File: src/rtl/dataflow_actor_scheduler_if.sv
// Scheduler bus: run control, actor enable/fc inputs,
// invoke pulses and run status.
interface dataflow_actor_scheduler_if #(
  parameter int num_actors = 4,
  parameter int cnt_width  = 16
);
  localparam int idx_w = $clog2(num_actors);

  logic                  start;
  logic [num_actors-1:0] enable;
  logic [num_actors-1:0] fc;
  logic [num_actors-1:0] invoke;
  logic [idx_w-1:0]      current;
  logic                  busy;
  logic                  done;
  logic                  error;
  logic [cnt_width-1:0]  firing_count;

  modport master (
    output start,
    output enable,
    output fc,
    input  invoke,
    input  current,
    input  busy,
    input  done,
    input  error,
    input  firing_count
  );

  modport slave (
    input  start,
    input  enable,
    input  fc,
    output invoke,
    output current,
    output busy,
    output done,
    output error,
    output firing_count
  );
endinterface

File: src/rtl/dataflow_actor_scheduler.sv
// Round-robin enable/invoke scheduler for a group of
// dataflow actors; one firing in flight at a time.
module dataflow_actor_scheduler #(
  parameter int num_actors = 4,
  parameter int cnt_width  = 16,
  parameter int timeout    = 1024
) (
  input logic clk,
  input logic rst,
  dataflow_actor_scheduler_if.slave bus
);
  localparam int idx_w  = $clog2(num_actors);
  localparam int miss_w = $clog2(num_actors + 1);
  localparam int wd_w   = (timeout > 1) ? $clog2(timeout) : 1;
  localparam int wd_lim = (timeout > 0) ? timeout - 1 : 0;

  localparam logic [2:0] IDLE  = 3'd0;
  localparam logic [2:0] CHECK = 3'd1;
  localparam logic [2:0] FIRE  = 3'd2;
  localparam logic [2:0] WAIT  = 3'd3;
  localparam logic [2:0] DONE  = 3'd4;

  localparam logic [idx_w-1:0]  last_idx  = idx_w'(num_actors - 1);
  localparam logic [miss_w-1:0] full_miss = miss_w'(num_actors);
  localparam logic [wd_w-1:0]   wd_last   = wd_w'(wd_lim);
  localparam logic              wd_on     = (timeout > 0);

  logic [2:0]            state, state_d;
  logic [idx_w-1:0]      current, current_d, cur_inc;
  logic [miss_w-1:0]     miss, miss_d, miss_inc;
  logic [wd_w-1:0]       wd, wd_d;
  logic [cnt_width-1:0]  count, count_d;
  logic                  error, error_d;
  logic [num_actors-1:0] invoke, invoke_d;
  logic                  busy, busy_d;
  logic                  done, done_d;

  assign cur_inc  = (current == last_idx) ? '0
                  : current + idx_w'(1);
  assign miss_inc = miss + miss_w'(1);

  // Next-state and next-output decode for the scheduler FSM.
  always_comb begin
    state_d   = state;
    current_d = current;
    miss_d    = miss;
    wd_d      = wd;
    count_d   = count;
    error_d   = error;
    unique case (state)
      IDLE: begin
        if (bus.start) begin
          state_d   = CHECK;
          current_d = '0;
          miss_d    = '0;
          count_d   = '0;
          error_d   = 1'b0;
        end
      end
      CHECK: begin
        if (bus.enable[current]) begin
          state_d = FIRE;
        end else begin
          current_d = cur_inc;
          miss_d    = miss_inc;
          if (miss_inc == full_miss) state_d = DONE;
        end
      end
      FIRE: begin
        state_d = WAIT;
        miss_d  = '0;
        wd_d    = '0;
      end
      WAIT: begin
        if (bus.fc[current]) begin
          state_d   = CHECK;
          current_d = cur_inc;
          if (count != '1) count_d = count + cnt_width'(1);
        end else if (wd_on && wd == wd_last) begin
          state_d = DONE;
          error_d = 1'b1;
        end else if (wd_on) begin
          wd_d = wd + wd_w'(1);
        end
      end
      DONE: begin
        state_d = IDLE;
      end
      default: begin
        state_d = IDLE;
      end
    endcase
    invoke_d = '0;
    if (state_d == FIRE)
      invoke_d = {{(num_actors-1){1'b0}}, 1'b1} << current_d;
    busy_d = (state_d == CHECK) || (state_d == FIRE)
          || (state_d == WAIT);
    done_d = (state_d == DONE);
  end

  // Register state and all outputs; reset abandons any firing.
  always_ff @(posedge clk or negedge rst) begin
    if (!rst) begin
      state   <= IDLE;
      current <= '0;
      miss    <= '0;
      wd      <= '0;
      count   <= '0;
      error   <= 1'b0;
      invoke  <= '0;
      busy    <= 1'b0;
      done    <= 1'b0;
    end else begin
      state   <= state_d;
      current <= current_d;
      miss    <= miss_d;
      wd      <= wd_d;
      count   <= count_d;
      error   <= error_d;
      invoke  <= invoke_d;
      busy    <= busy_d;
      done    <= done_d;
    end
  end

  assign bus.invoke       = invoke;
  assign bus.current      = current;
  assign bus.busy         = busy;
  assign bus.done         = done;
  assign bus.error        = error;
  assign bus.firing_count = count;
endmodule

File: src/flat_wrapper.sv
// flat-port wrapper written by rule: the top's interface ports become plain ports
module dataflow_actor_scheduler_flat 
#(
  parameter int num_actors = 4,
  parameter int cnt_width  = 16,
  parameter int timeout    = 1024
)
  (clk, rst, bus_start, bus_enable, bus_fc, bus_invoke, bus_current, bus_busy, bus_done, bus_error, bus_firing_count);
  dataflow_actor_scheduler_if #(.num_actors(num_actors), .cnt_width(cnt_width)) bus_i ();
  input logic clk;
  input logic rst;
  input wire logic [$bits(bus_i.start)-1:0] bus_start;
  input wire logic [$bits(bus_i.enable)-1:0] bus_enable;
  input wire logic [$bits(bus_i.fc)-1:0] bus_fc;
  output wire logic [$bits(bus_i.invoke)-1:0] bus_invoke;
  output wire logic [$bits(bus_i.current)-1:0] bus_current;
  output wire logic [$bits(bus_i.busy)-1:0] bus_busy;
  output wire logic [$bits(bus_i.done)-1:0] bus_done;
  output wire logic [$bits(bus_i.error)-1:0] bus_error;
  output wire logic [$bits(bus_i.firing_count)-1:0] bus_firing_count;
  assign bus_i.start = bus_start;
  assign bus_i.enable = bus_enable;
  assign bus_i.fc = bus_fc;
  assign bus_invoke = bus_i.invoke;
  assign bus_current = bus_i.current;
  assign bus_busy = bus_i.busy;
  assign bus_done = bus_i.done;
  assign bus_error = bus_i.error;
  assign bus_firing_count = bus_i.firing_count;
  dataflow_actor_scheduler #(.num_actors(num_actors), .cnt_width(cnt_width), .timeout(timeout)) u_core (.clk(clk), .rst(rst), .bus(bus_i));
endmodule
File: config.mk
export PLATFORM = ihp-sg13g2
export DESIGN_NAME = dataflow_actor_scheduler_flat
export DESIGN_NICKNAME = d
export VERILOG_FILES = /design/src/rtl/dataflow_actor_scheduler_if.sv /design/src/rtl/dataflow_actor_scheduler.sv /design/src/flat_wrapper.sv
export SDC_FILE = /design/constraint.sdc
export NUM_CORES = 1
export LEC_CHECK = 0
export BUFFER_PORTS_ARGS = -buffer_cell sg13g2_buf_2
export CAP_MARGIN = 20
export CORE_ASPECT_RATIO = 0.5
export CORE_UTILIZATION = 30
export DETAILED_ROUTE_END_ITERATION = 12
export PLACE_DENSITY = 0.51
export SETUP_SLACK_MARGIN = 0.3
export SYNTH_ARGS = -nofsm -noshare
export SYNTH_HDL_FRONTEND = slang
export SYNTH_SLANG_ARGS = --single-unit
File: constraint.sdc
create_clock -name clk -period 3.9 [get_ports clk]
set_clock_uncertainty 0.15 [all_clocks]
set_input_delay 0.39 -clock clk [delete_from_list [all_inputs] [get_ports clk]]
set_output_delay 0.39 -clock clk [all_outputs]
set_load 0.005 [all_outputs]
==> results of run 1 <==
[sequential cells by signal, summed over array words and instances (netlist names)]
name                     cells
u_core.bus.invoke            4
u_core.bus.current           2
u_core.miss                  3
u_core.bus.done              1
u_core.bus.error             1
u_core.bus.busy              1
u_core.bus.firing_count     16
u_core.state                 2
u_core.wd                   10
[where the power goes]
part           total, W  switching [W]  internal, W
registers      0.000702      0.0000487     0.000653
clock network  0.000277       0.000108     0.000169
logic          0.000337       0.000198     0.000139
[per-stage QoR]
stage	cells	hold slack, ps	utilization
floorplan	246	121	-
global placement	286	137	0.334
detailed placement	286	144	0.334
CTS	295	152	0.350
global route	295	169	0.350
finish	295	147	0.350
[critical path: cells and delay by family, from the launching register on]
kind / cells / cell delay [ps]
AO/OA/AOI/OAI: 2 / 190
flip-flops: 1 / 220
multiplexers: 1 / 300
AND/OR/NAND/NOR: 2 / 490
buffers and inverters: 1 / 210
[area by class of cell]
type | instances | area, um2 | share of cell area
flip-flops and latches | 40 | 1960 | 0.431
multi-input cells | 183 | 1890 | 0.415
repair buffers | 46 | 397 | 0.0874
clock buffers | 9 | 212 | 0.0467
inverters | 17 | 92.5 | 0.0204
[cell usage after synthesis, types with 2 or more instances]
master    number
nand2b_1       2
a21o_1         8
nand3b_1       4
and4_1         2
nor3_1        12
and2_1         9
nand2_1       21
or2_1          2
inv_1         17
mux2_1         5
mux4_1         2
and3_1         7
buf_1          2
buf_2          2
nor2b_1        9
nand3_1       11
a22oi_1        3
nand4_1       11
dfrbpq_1      40
nor4_2         2
nor4_1         2
nor2_1        14
o21ai_1       27
a21oi_1       20
[cell families after synthesis]
| kind of cell | share of synthesized area |
|---|---|
| AO/OA/AOI/OAI | 0.146 |
| multiplexers | 0.0463 |
| XOR/XNOR | 0.00719 |
| buffers and inverters | 0.0481 |
| flip-flops | 0.485 |
| AND/OR/NAND/NOR | 0.267 |
[per-layer routing]
layer   up-vias  part of all wire  routed length [um]  track usage
Metal5        -                 0                   0            0
Metal4        0             0.013                 102            0
Metal3       23              0.42                3230       0.0723
Metal2      833              0.57                4360        0.122
Metal1     1014                 -                   -            -
[final timing paths]
check	start	endpoint	cells past startpoint
min in group asynchronous	rst	u_core.bus.firing_count[5]	1
hold / removal	u_core.bus.error	u_core.bus.error	2
max in group asynchronous	rst	u_core.bus.invoke[0]	3
hold reg to reg	u_core.bus.error	u_core.bus.error	2
setup reg to reg	u_core.bus.current[0]	u_core.miss[1]	6
setup / recovery	u_core.bus.current[0]	u_core.miss[1]	6
==> flow_metrics.env, run 1 <==
export IMPL_drcViolationCount=0
export IMPL_post_cts_resized=0
export IMPL_fin_ws_ps=2220
export IMPL_first_global_vias=1910
export IMPL_cp_arrival_ps=1580
export IMPL_core_area_um2=13000
export IMPL_cts_setup_buffers=0
export IMPL_maxSlewViolCount=0
export IMPL_grt_pass1_wl_mm=12.5
export IMPL_die_h_um=117
export IMPL_cts_sinks=40
export IMPL_finalHoldViolations=0
export IMPL_h_tree_depth=3
export IMPL_wl_per_cell_um=26.1
export IMPL_critPathLaunchType="register"
export IMPL_cts_buffer_depth=2
export IMPL_worstPathCellList="buf_1 -> mux4_1 -> nor3_1 -> nor2b_1 -> o21ai_1 -> o21ai_1"
export IMPL_clkTransAtPathRegs_ps=30
export IMPL_postPlaceCellArea_um2=4330
export IMPL_syn_to_final_growth_pct=12.6
export IMPL_die_area_um2=23300
export IMPL_ir_drop_uv=1690
export IMPL_numCtsBuffers=9
export IMPL_drt_iter0_drc=108
export IMPL_synthFlopType="dfrbpq_1"
export IMPL_syn_instance_count=246
export IMPL_p_per_area_nw_per_um2=290
export IMPL_dieWidth_um=199
export IMPL_relSlewSlack=0.854
export IMPL_antenna_cells=0
export IMPL_dr_total_vias=1870
export IMPL_initial_utilization=0.311
export IMPL_cp_max_fo=8
export IMPL_hold_buffers=0
export IMPL_ant_nets=0
export IMPL_period_share=0.431
export IMPL_avgViaCountPerCell=6.34
export IMPL_ys_warn_count=1
export IMPL_numPortBuffers=35
export IMPL_yosysTopAreaCell="dfrbpq_1"
export IMPL_grt_max_degree=9
export IMPL_path_class="reg2reg"
export IMPL_ios=36
export IMPL_num_nets_final=308
export IMPL_end_kind="register"
export IMPL_nWellTaps=0
export IMPL_max_freq_mhz=595
export IMPL_min_period_ps=1680
export IMPL_cts_root_buf="buf_8"
export IMPL_drv_cap=0
export IMPL_grt_usage=0.0473
export IMPL_status="finished, final reports clean"
export IMPL_antenna_found_initial=0
export IMPL_report_final_setup_viol=0
export IMPL_max_stage_delay_ps=310
export IMPL_reg2reg_slack_ps=2220
export IMPL_yosys_area_top_type_share=0.485
export IMPL_hp_class="reg2reg"
export IMPL_synth_nets=257
export IMPL_drv_fanout=0
export IMPL_syn_cell_area_um2=4040
export IMPL_dr_pass1_iters=5
export IMPL_yosysSeqAreaShare=0.485
export IMPL_gp_congestion=0.436
export IMPL_path_common_cell="o21ai_1"
export IMPL_tns_ps=0
export IMPL_post_route_cell_area_um2=4550
export IMPL_layout_common_cells="dfrbpq_1 (40), buf_2 (35), o21ai_1 (27), nand2_1 (21), a21oi_1 (20)"
export IMPL_final_common_cell="dfrbpq_1"
export IMPL_synth_area_per_cell_um2=16.4
export IMPL_worst_slew_pin_slew_ps=366
export IMPL_dp_slack_ps=2150
export IMPL_crit_required_ps=3800
export IMPL_drive_above_1_share=0.173
export IMPL_clk_latency_ps=170
export IMPL_leakagePower_nw=542
export IMPL_ys_ff_latch=40
export IMPL_rsz0062_at_grt="no"
export IMPL_grt_ovfl_total=0
export IMPL_wirelength_mm=7.69
export IMPL_fill_cells=866
export IMPL_synth_area_leaders="dfrbpq_1 (49%), o21ai_1 (6.1%), a21oi_1 (4.5%)"
export IMPL_rows=21
export IMPL_ys_types=36
export IMPL_p_total_w=0.00132
export IMPL_place_hpwl_mm=5.93
export IMPL_cts_tree="done"
export IMPL_cpMaxStageDelayCell="nor3_1"
Note: power is estimated with default switching activity, not from simulation.
==> run 2: changes to the inputs <==
Clock period 3.9 ns to 1.8 ns, I/O delays scaled along.
==> run 2 against run 1 <==
  * Via count is 7.7% higher
  * Cell area is 7.1% higher
  * Die area stayed put
  * Routed wire length is 4.9% higher
  * Critical path depth is 1 higher
  * Sequential power is 120% higher
  * Non-clock buffer count is 38 higher
  * Critical endpoint is now u_core.bus.invoke[1]
  * Largest power group unchanged
==> flow_metrics.env, run 2 (synthesis results as in run 1) <==
export IMPL_p_per_area_nw_per_um2=612
export IMPL_worst_slew_pin_slew_ps=320
export IMPL_nWellTaps=0
export IMPL_h_tree_depth=3
export IMPL_path_class="reg2reg"
export IMPL_clkTransAtPathRegs_ps=30
export IMPL_syn_to_final_growth_pct=20.6
export IMPL_p_total_w=0.00298
export IMPL_leakagePower_nw=525
export IMPL_critPathLaunchType="register"
export IMPL_hold_buffers=0
export IMPL_maxSlewViolCount=0
export IMPL_ant_nets=0
export IMPL_antenna_found_initial=0
export IMPL_dieWidth_um=199
export IMPL_num_nets_final=346
export IMPL_drive_above_1_share=0.198
export IMPL_crit_required_ps=1700
export IMPL_wl_per_cell_um=24.2
export IMPL_grt_pass1_wl_mm=12.7
export IMPL_die_area_um2=23300
export IMPL_largest_reg_flops=16
export IMPL_rows=21
export IMPL_ir_drop_uv=3300
export IMPL_wl_metal3_mm=3.33
export IMPL_tns_ps=0
export IMPL_place_hpwl_mm=6.04
export IMPL_metal4_length_um=165
export IMPL_critPathTopFamily="simple AND/OR/NAND/NOR gates"
export IMPL_cts_tree="done"
export IMPL_use_metal4=0
export IMPL_status="finished, final reports clean"
export IMPL_wirelength_mm=8.07
export IMPL_first_global_vias=2008
export IMPL_hp_class="in2async"
export IMPL_grt_usage=0.0472
export IMPL_cts_root_buf="buf_8"
export IMPL_max_freq_mhz=713
export IMPL_drcViolationCount=0
export IMPL_cpMaxStageDelayCell="or4_1"
export IMPL_path_buf_inv=2
export IMPL_busiest_layer="Metal2"
export IMPL_cts_buffer_depth=2
export IMPL_worstPathCellList="nand3b_1 -> buf_1 -> buf_2 -> nor2_2 -> or4_1 -> a22oi_1 -> and3_1"
export IMPL_numCtsBuffers=9
export IMPL_relSlewSlack=0.872
export IMPL_grt_use_metal2=0.121
export IMPL_numPortBuffers=35
export IMPL_period_share=0.779
export IMPL_drt_iter0_drc=81
export IMPL_drv_fanout=0
export IMPL_grt_max_degree=9
export IMPL_dr_total_vias=2014
export IMPL_core_area_um2=13000
export IMPL_avgViaCountPerCell=6.05
export IMPL_dr_pass1_iters=5
export IMPL_min_period_ps=1400
export IMPL_cp_max_fo=7
export IMPL_ios=36
export IMPL_wl_metal2_mm=4.57
export IMPL_drv_cap=0
export IMPL_gp_congestion=0.436
export IMPL_cts_sinks=40
export IMPL_max_stage_delay_ps=230
export IMPL_rsz0062_at_grt="no"
export IMPL_finalHoldViolations=0
export IMPL_gr_usage_metal3=0.0724
export IMPL_report_final_setup_viol=0
export IMPL_cp_arrival_ps=1310
export IMPL_initial_utilization=0.311
export IMPL_final_util=0.375
export IMPL_clk_latency_ps=170
export IMPL_hold_ws_ps=72.0
export IMPL_end_kind="register"
export IMPL_antenna_cells=0
export IMPL_die_h_um=117
export IMPL_layout_common_cells="buf_2 (41), buf_1 (41), dfrbpq_1 (36), o21ai_1 (27), nand2_1 (21)"
export IMPL_grt_ovfl_total=0
-- run 2: cell types whose count changed in the layout (fill, tap and decap cells not counted), sizes merged --
cell,before,now
buf,55,93
-- run 2: through the flow --
| step | setup WS, ps | cells | instance area [um2] |
|---|---|---|---|
| floorplan | 374 | 246 | 4040 |
| global placement | 268 | 293 | 4390 |
| detailed placement | 195 | 293 | 4390 |
| CTS | 298 | 311 | 4670 |
| global route | 295 | 333 | 4870 |
| finish | 398 | 333 | 4870 |
-- run 2: area by class of cell --
| type | instances | area, um2 |
|---|---|---|
| fillers | 854 | 8120 |
| flip-flops and latches | 40 | 1970 |
| inverters | 17 | 92.5 |
| multi-input cells | 183 | 1900 |
| repair buffers | 84 | 699 |
| clock buffers | 9 | 212 |
-- run 2: power breakdown --
| group | internal (W) | switching (W) |
|---|---|---|
| clock network | 0.000366 | 0.000229 |
| registers | 0.00142 | 0.0000964 |
| logic | 0.000381 | 0.000485 |
| total | 0.00217 | 0.000810 |
-- run 2: worst paths after layout --
path,from,to,slack [ps],depth (start not counted)
worst min-delay path,rst,u_core.bus.firing_count[10],70,1
min in group clk,bus_start,u_core.state[0],130,3
worst max-delay path,u_core.bus.done,u_core.bus.invoke[1],400,7
max in group asynchronous,rst,u_core.bus.busy,960,3
worst max register to register,u_core.bus.done,u_core.bus.invoke[1],400,7
worst min register to register,u_core.bus.error,u_core.bus.error,140,2
-- run 2: layer usage --
layer / part of all wire / up-vias
Metal5: 0.00074 / -
Metal3: 0.41 / 34
Metal1: - / 1092
Metal2: 0.57 / 886
Metal4: 0.020 / 2
-- run 2: what timing repair did --
item	in CTS	in global routing
gates cloned	0	0
pin swaps	4	9
gates resized for setup	1	10
endpoints found under the setup margin	15	31
setup buffers	9	22
==> run 3: changes to the inputs <==
Settings changed: ABC_AREA from default to 1.
Clock period 1.8 ns to 1.3 ns, I/O delays scaled along.
==> run 3 against run 2 <==
  * The run now ends with negative setup slack unresolved
  * Critical path type unchanged
  * Worst setup slack got worse by 800 ps
  * Final cell count grew 32%
  * Critical endpoint is now u_core.bus.firing_count[13]
  * Highest routed layer is now Metal4
  * Die area down 2.8%
==> flow_metrics.env, run 3 <==
export IMPL_status="finished with violations"
export IMPL_failed_checks="negative setup slack"
export IMPL_syn_cell_area_um2=3890
export IMPL_ys_warn_count=1
export IMPL_first_global_vias=2281
export IMPL_min_period_ps=1700
export IMPL_num_nets_final=446
export IMPL_relSlewSlack=0.907
export IMPL_hold_buffers=0
export IMPL_synth_mux_area_frac=0
export IMPL_largest_reg_flops=16
export IMPL_antenna_cells=0
export IMPL_cts_sinks=40
export IMPL_die_area_um2=22700
export IMPL_fin_ws_ps=-400
export IMPL_post_synth_xor_area_fraction=0.00373
export IMPL_initial_utilization=0.320
export IMPL_worst_slew_pin_slew_ps=233
export IMPL_path_class="reg2reg"
export IMPL_drv_cap=0
export IMPL_dr_total_vias=2214
export IMPL_syn_to_final_growth_pct=49.1
export IMPL_r2r_end="u_core.bus.firing_count[13]"
export IMPL_final_common_cell="buf_1"
export IMPL_maxSlewViolCount=0
export IMPL_period_share=1.31
export IMPL_finalHoldViolations=0
export IMPL_r2r_cells=14
export IMPL_report_final_setup_viol=24
export IMPL_metal4_length_um=53
export IMPL_rows=20
export IMPL_synthSimpleGateAreaFrac=0.349
export IMPL_cp_max_fo=8
export IMPL_wirelength_mm=8.49
export IMPL_drive_above_1_share=0.384
export IMPL_antenna_found_initial=0
export IMPL_clkTransAtPathRegs_ps=30
export IMPL_core_area_um2=12200
export IMPL_reg2reg_slack_ps=-400
export IMPL_synth_compound_area_frac=0.0662
export IMPL_drv_fanout=0
export IMPL_synth_nets=292
export IMPL_drcViolationCount=0
export IMPL_max_stage_delay_ps=190
export IMPL_rsz0062_at_grt="yes"
export IMPL_end_kind="register"
export IMPL_dr_pass1_iters=4
export IMPL_dieWidth_um=196
export IMPL_tns_ps=-6350
export IMPL_nWellTaps=0
export IMPL_ios=36
export IMPL_fill_cells=762
export IMPL_gr_usage_metal3=0.0825
export IMPL_cp_arrival_ps=1610
export IMPL_cts_root_buf="buf_8"
export IMPL_synth_common_cells="nand2_1 (59), dfrbpq_1 (40), inv_1 (40)"
export IMPL_avgViaCountPerCell=5.03
export IMPL_synthFlopType="dfrbpq_1"
export IMPL_ant_nets=0
export IMPL_dp_slack_ps=-403
export IMPL_grt_pass1_wl_mm=13.7
export IMPL_wl_metal2_mm=4.99
export IMPL_synth_area_per_cell_um2=13.9
export IMPL_postPlaceCellArea_um2=4750
export IMPL_cts_tree="done"
export IMPL_numPortBuffers=35
export IMPL_ys_types=22
export IMPL_yosysSeqAreaShare=0.503
export IMPL_p_total_w=0.00518
export IMPL_synth_comb_area_leader="simple AND/OR/NAND/NOR gates"
export IMPL_cts_buffer_depth=2
export IMPL_max_freq_mhz=588
export IMPL_cp_endpoint="u_core.bus.firing_count[13]"
export IMPL_use_metal4=0.00117
export IMPL_grt_usage=0.0516
export IMPL_syn_instance_count=281
export IMPL_critPathLaunchType="register"
export IMPL_yosysTopAreaCell="dfrbpq_1"
export IMPL_drt_iter0_drc=92
export IMPL_worstPathCellList="nand2_2 -> nor3_2 -> nand4_1 -> buf_2 -> nor3_2 -> nand3_1 -> nor3_2 -> nand3_1 -> nand2_2 -> nand3_1 -> buf_2 -> buf_8 -> nand3_1 -> nand2_2"
export IMPL_dp_cells=374
export IMPL_busiest_layer="Metal2"
export IMPL_leakagePower_nw=425
export IMPL_cpMaxStageDelayCell="dfrbpq_2"
export IMPL_numCtsBuffers=9
export IMPL_final_cells=440
export IMPL_h_tree_depth=3
export IMPL_wl_per_cell_um=19.3
export IMPL_layout_common_cells="buf_1 (100), nand2_2 (46), buf_2 (46), inv_1 (35), dfrbpq_1 (30)"
export IMPL_r2r_start="u_core.bus.firing_count[0]"
export IMPL_path_common_cell="nand3_1"
export IMPL_ir_drop_uv=13200
export IMPL_die_h_um=116
export IMPL_post_route_cell_area_um2=5800
export IMPL_grt_use_metal2=0.128
export IMPL_p_per_area_nw_per_um2=893
export IMPL_wl_metal3_mm=3.44
export IMPL_place_hpwl_mm=6.07
export IMPL_grt_ovfl_total=0
export IMPL_post_synth_top_count_cell="nand2_1"
export IMPL_ys_ff_latch=40
export IMPL_grt_max_degree=9
export IMPL_hp_class="in2async"
export IMPL_synth_area_leaders="dfrbpq_1 (50%), nand2_1 (11%), nor2_1 (7.3%)"
export IMPL_gp_congestion=0.440
export IMPL_yosys_area_top_type_share=0.503
export IMPL_crit_required_ps=1210
export IMPL_clk_latency_ps=170
export IMPL_worstSetupStartpoint="u_core.bus.firing_count[0]"
-- run 3: per-stage QoR --
stage | utilization | hold WS [ps]
6_report | 0.477 | 53.2
5_1_grt | 0.477 | 50.5
4_1_cts | 0.451 | 49.7
3_5_place_dp | 0.391 | 138
3_3_place_gp | 0.391 | 135
2_1_floorplan | - | 77.0
-- run 3: cell type report --
| class | count | area, um2 | area share |
|---|---|---|---|
| timing repair buffer | 150 | 1340 | 0.231 |
| sequential | 40 | 1980 | 0.341 |
| clock buffer | 16 | 263 | 0.0453 |
| multi-input combinational | 194 | 1990 | 0.343 |
| inverter | 40 | 230 | 0.0397 |
-- run 3: what timing repair did --
item,CTS,global route
setup buffers,30,20
cloned,0,0
endpoints found under the setup margin,40,40
hold endpoints to repair,0,0
pin swaps,22,27
resized for setup,52,35
-- run 3: worst min path at each step --
stage | from | end | slack [ps] | cells past startpoint
floorplan | rst | u_core.bus.busy | 80 | 0
global placement | u_core.wd[9] | u_core.wd[9] | 130 | 2
detailed placement | u_core.wd[9] | u_core.wd[9] | 140 | 2
CTS | rst | u_core.miss[1] | 50 | 1
global route | rst | u_core.bus.current[0] | 50 | 1
finish | rst | u_core.bus.current[0] | 50 | 1
-- run 3: logic make-up after synthesis --
logic type / count (synthesis)
compound gates: 28
xor+xnor: 1
buf+inv: 47
flops: 40
simple gates: 165
-- run 3: per-layer routing --
layer   part of all wire  vias to the layer above
Metal5                 0                        -
Metal4            0.0062                        0
Metal3              0.41                       11
Metal2              0.59                      959
Metal1                 -                     1244
-- run 3: report_power, final --
group	total, W	switching, W	internal [W]
logic	0.00216	0.00112	0.00104
registers	0.00211	0.000100	0.00201
clock network	0.000913	0.000344	0.000569
-- run 3: worst max-delay path, delay by kind of cell, from the launching register on --
family | cells | cell delay (ps)
buffers and inverters | 3 | 300
DFF | 1 | 190
and+or+nand+nor | 11 | 950
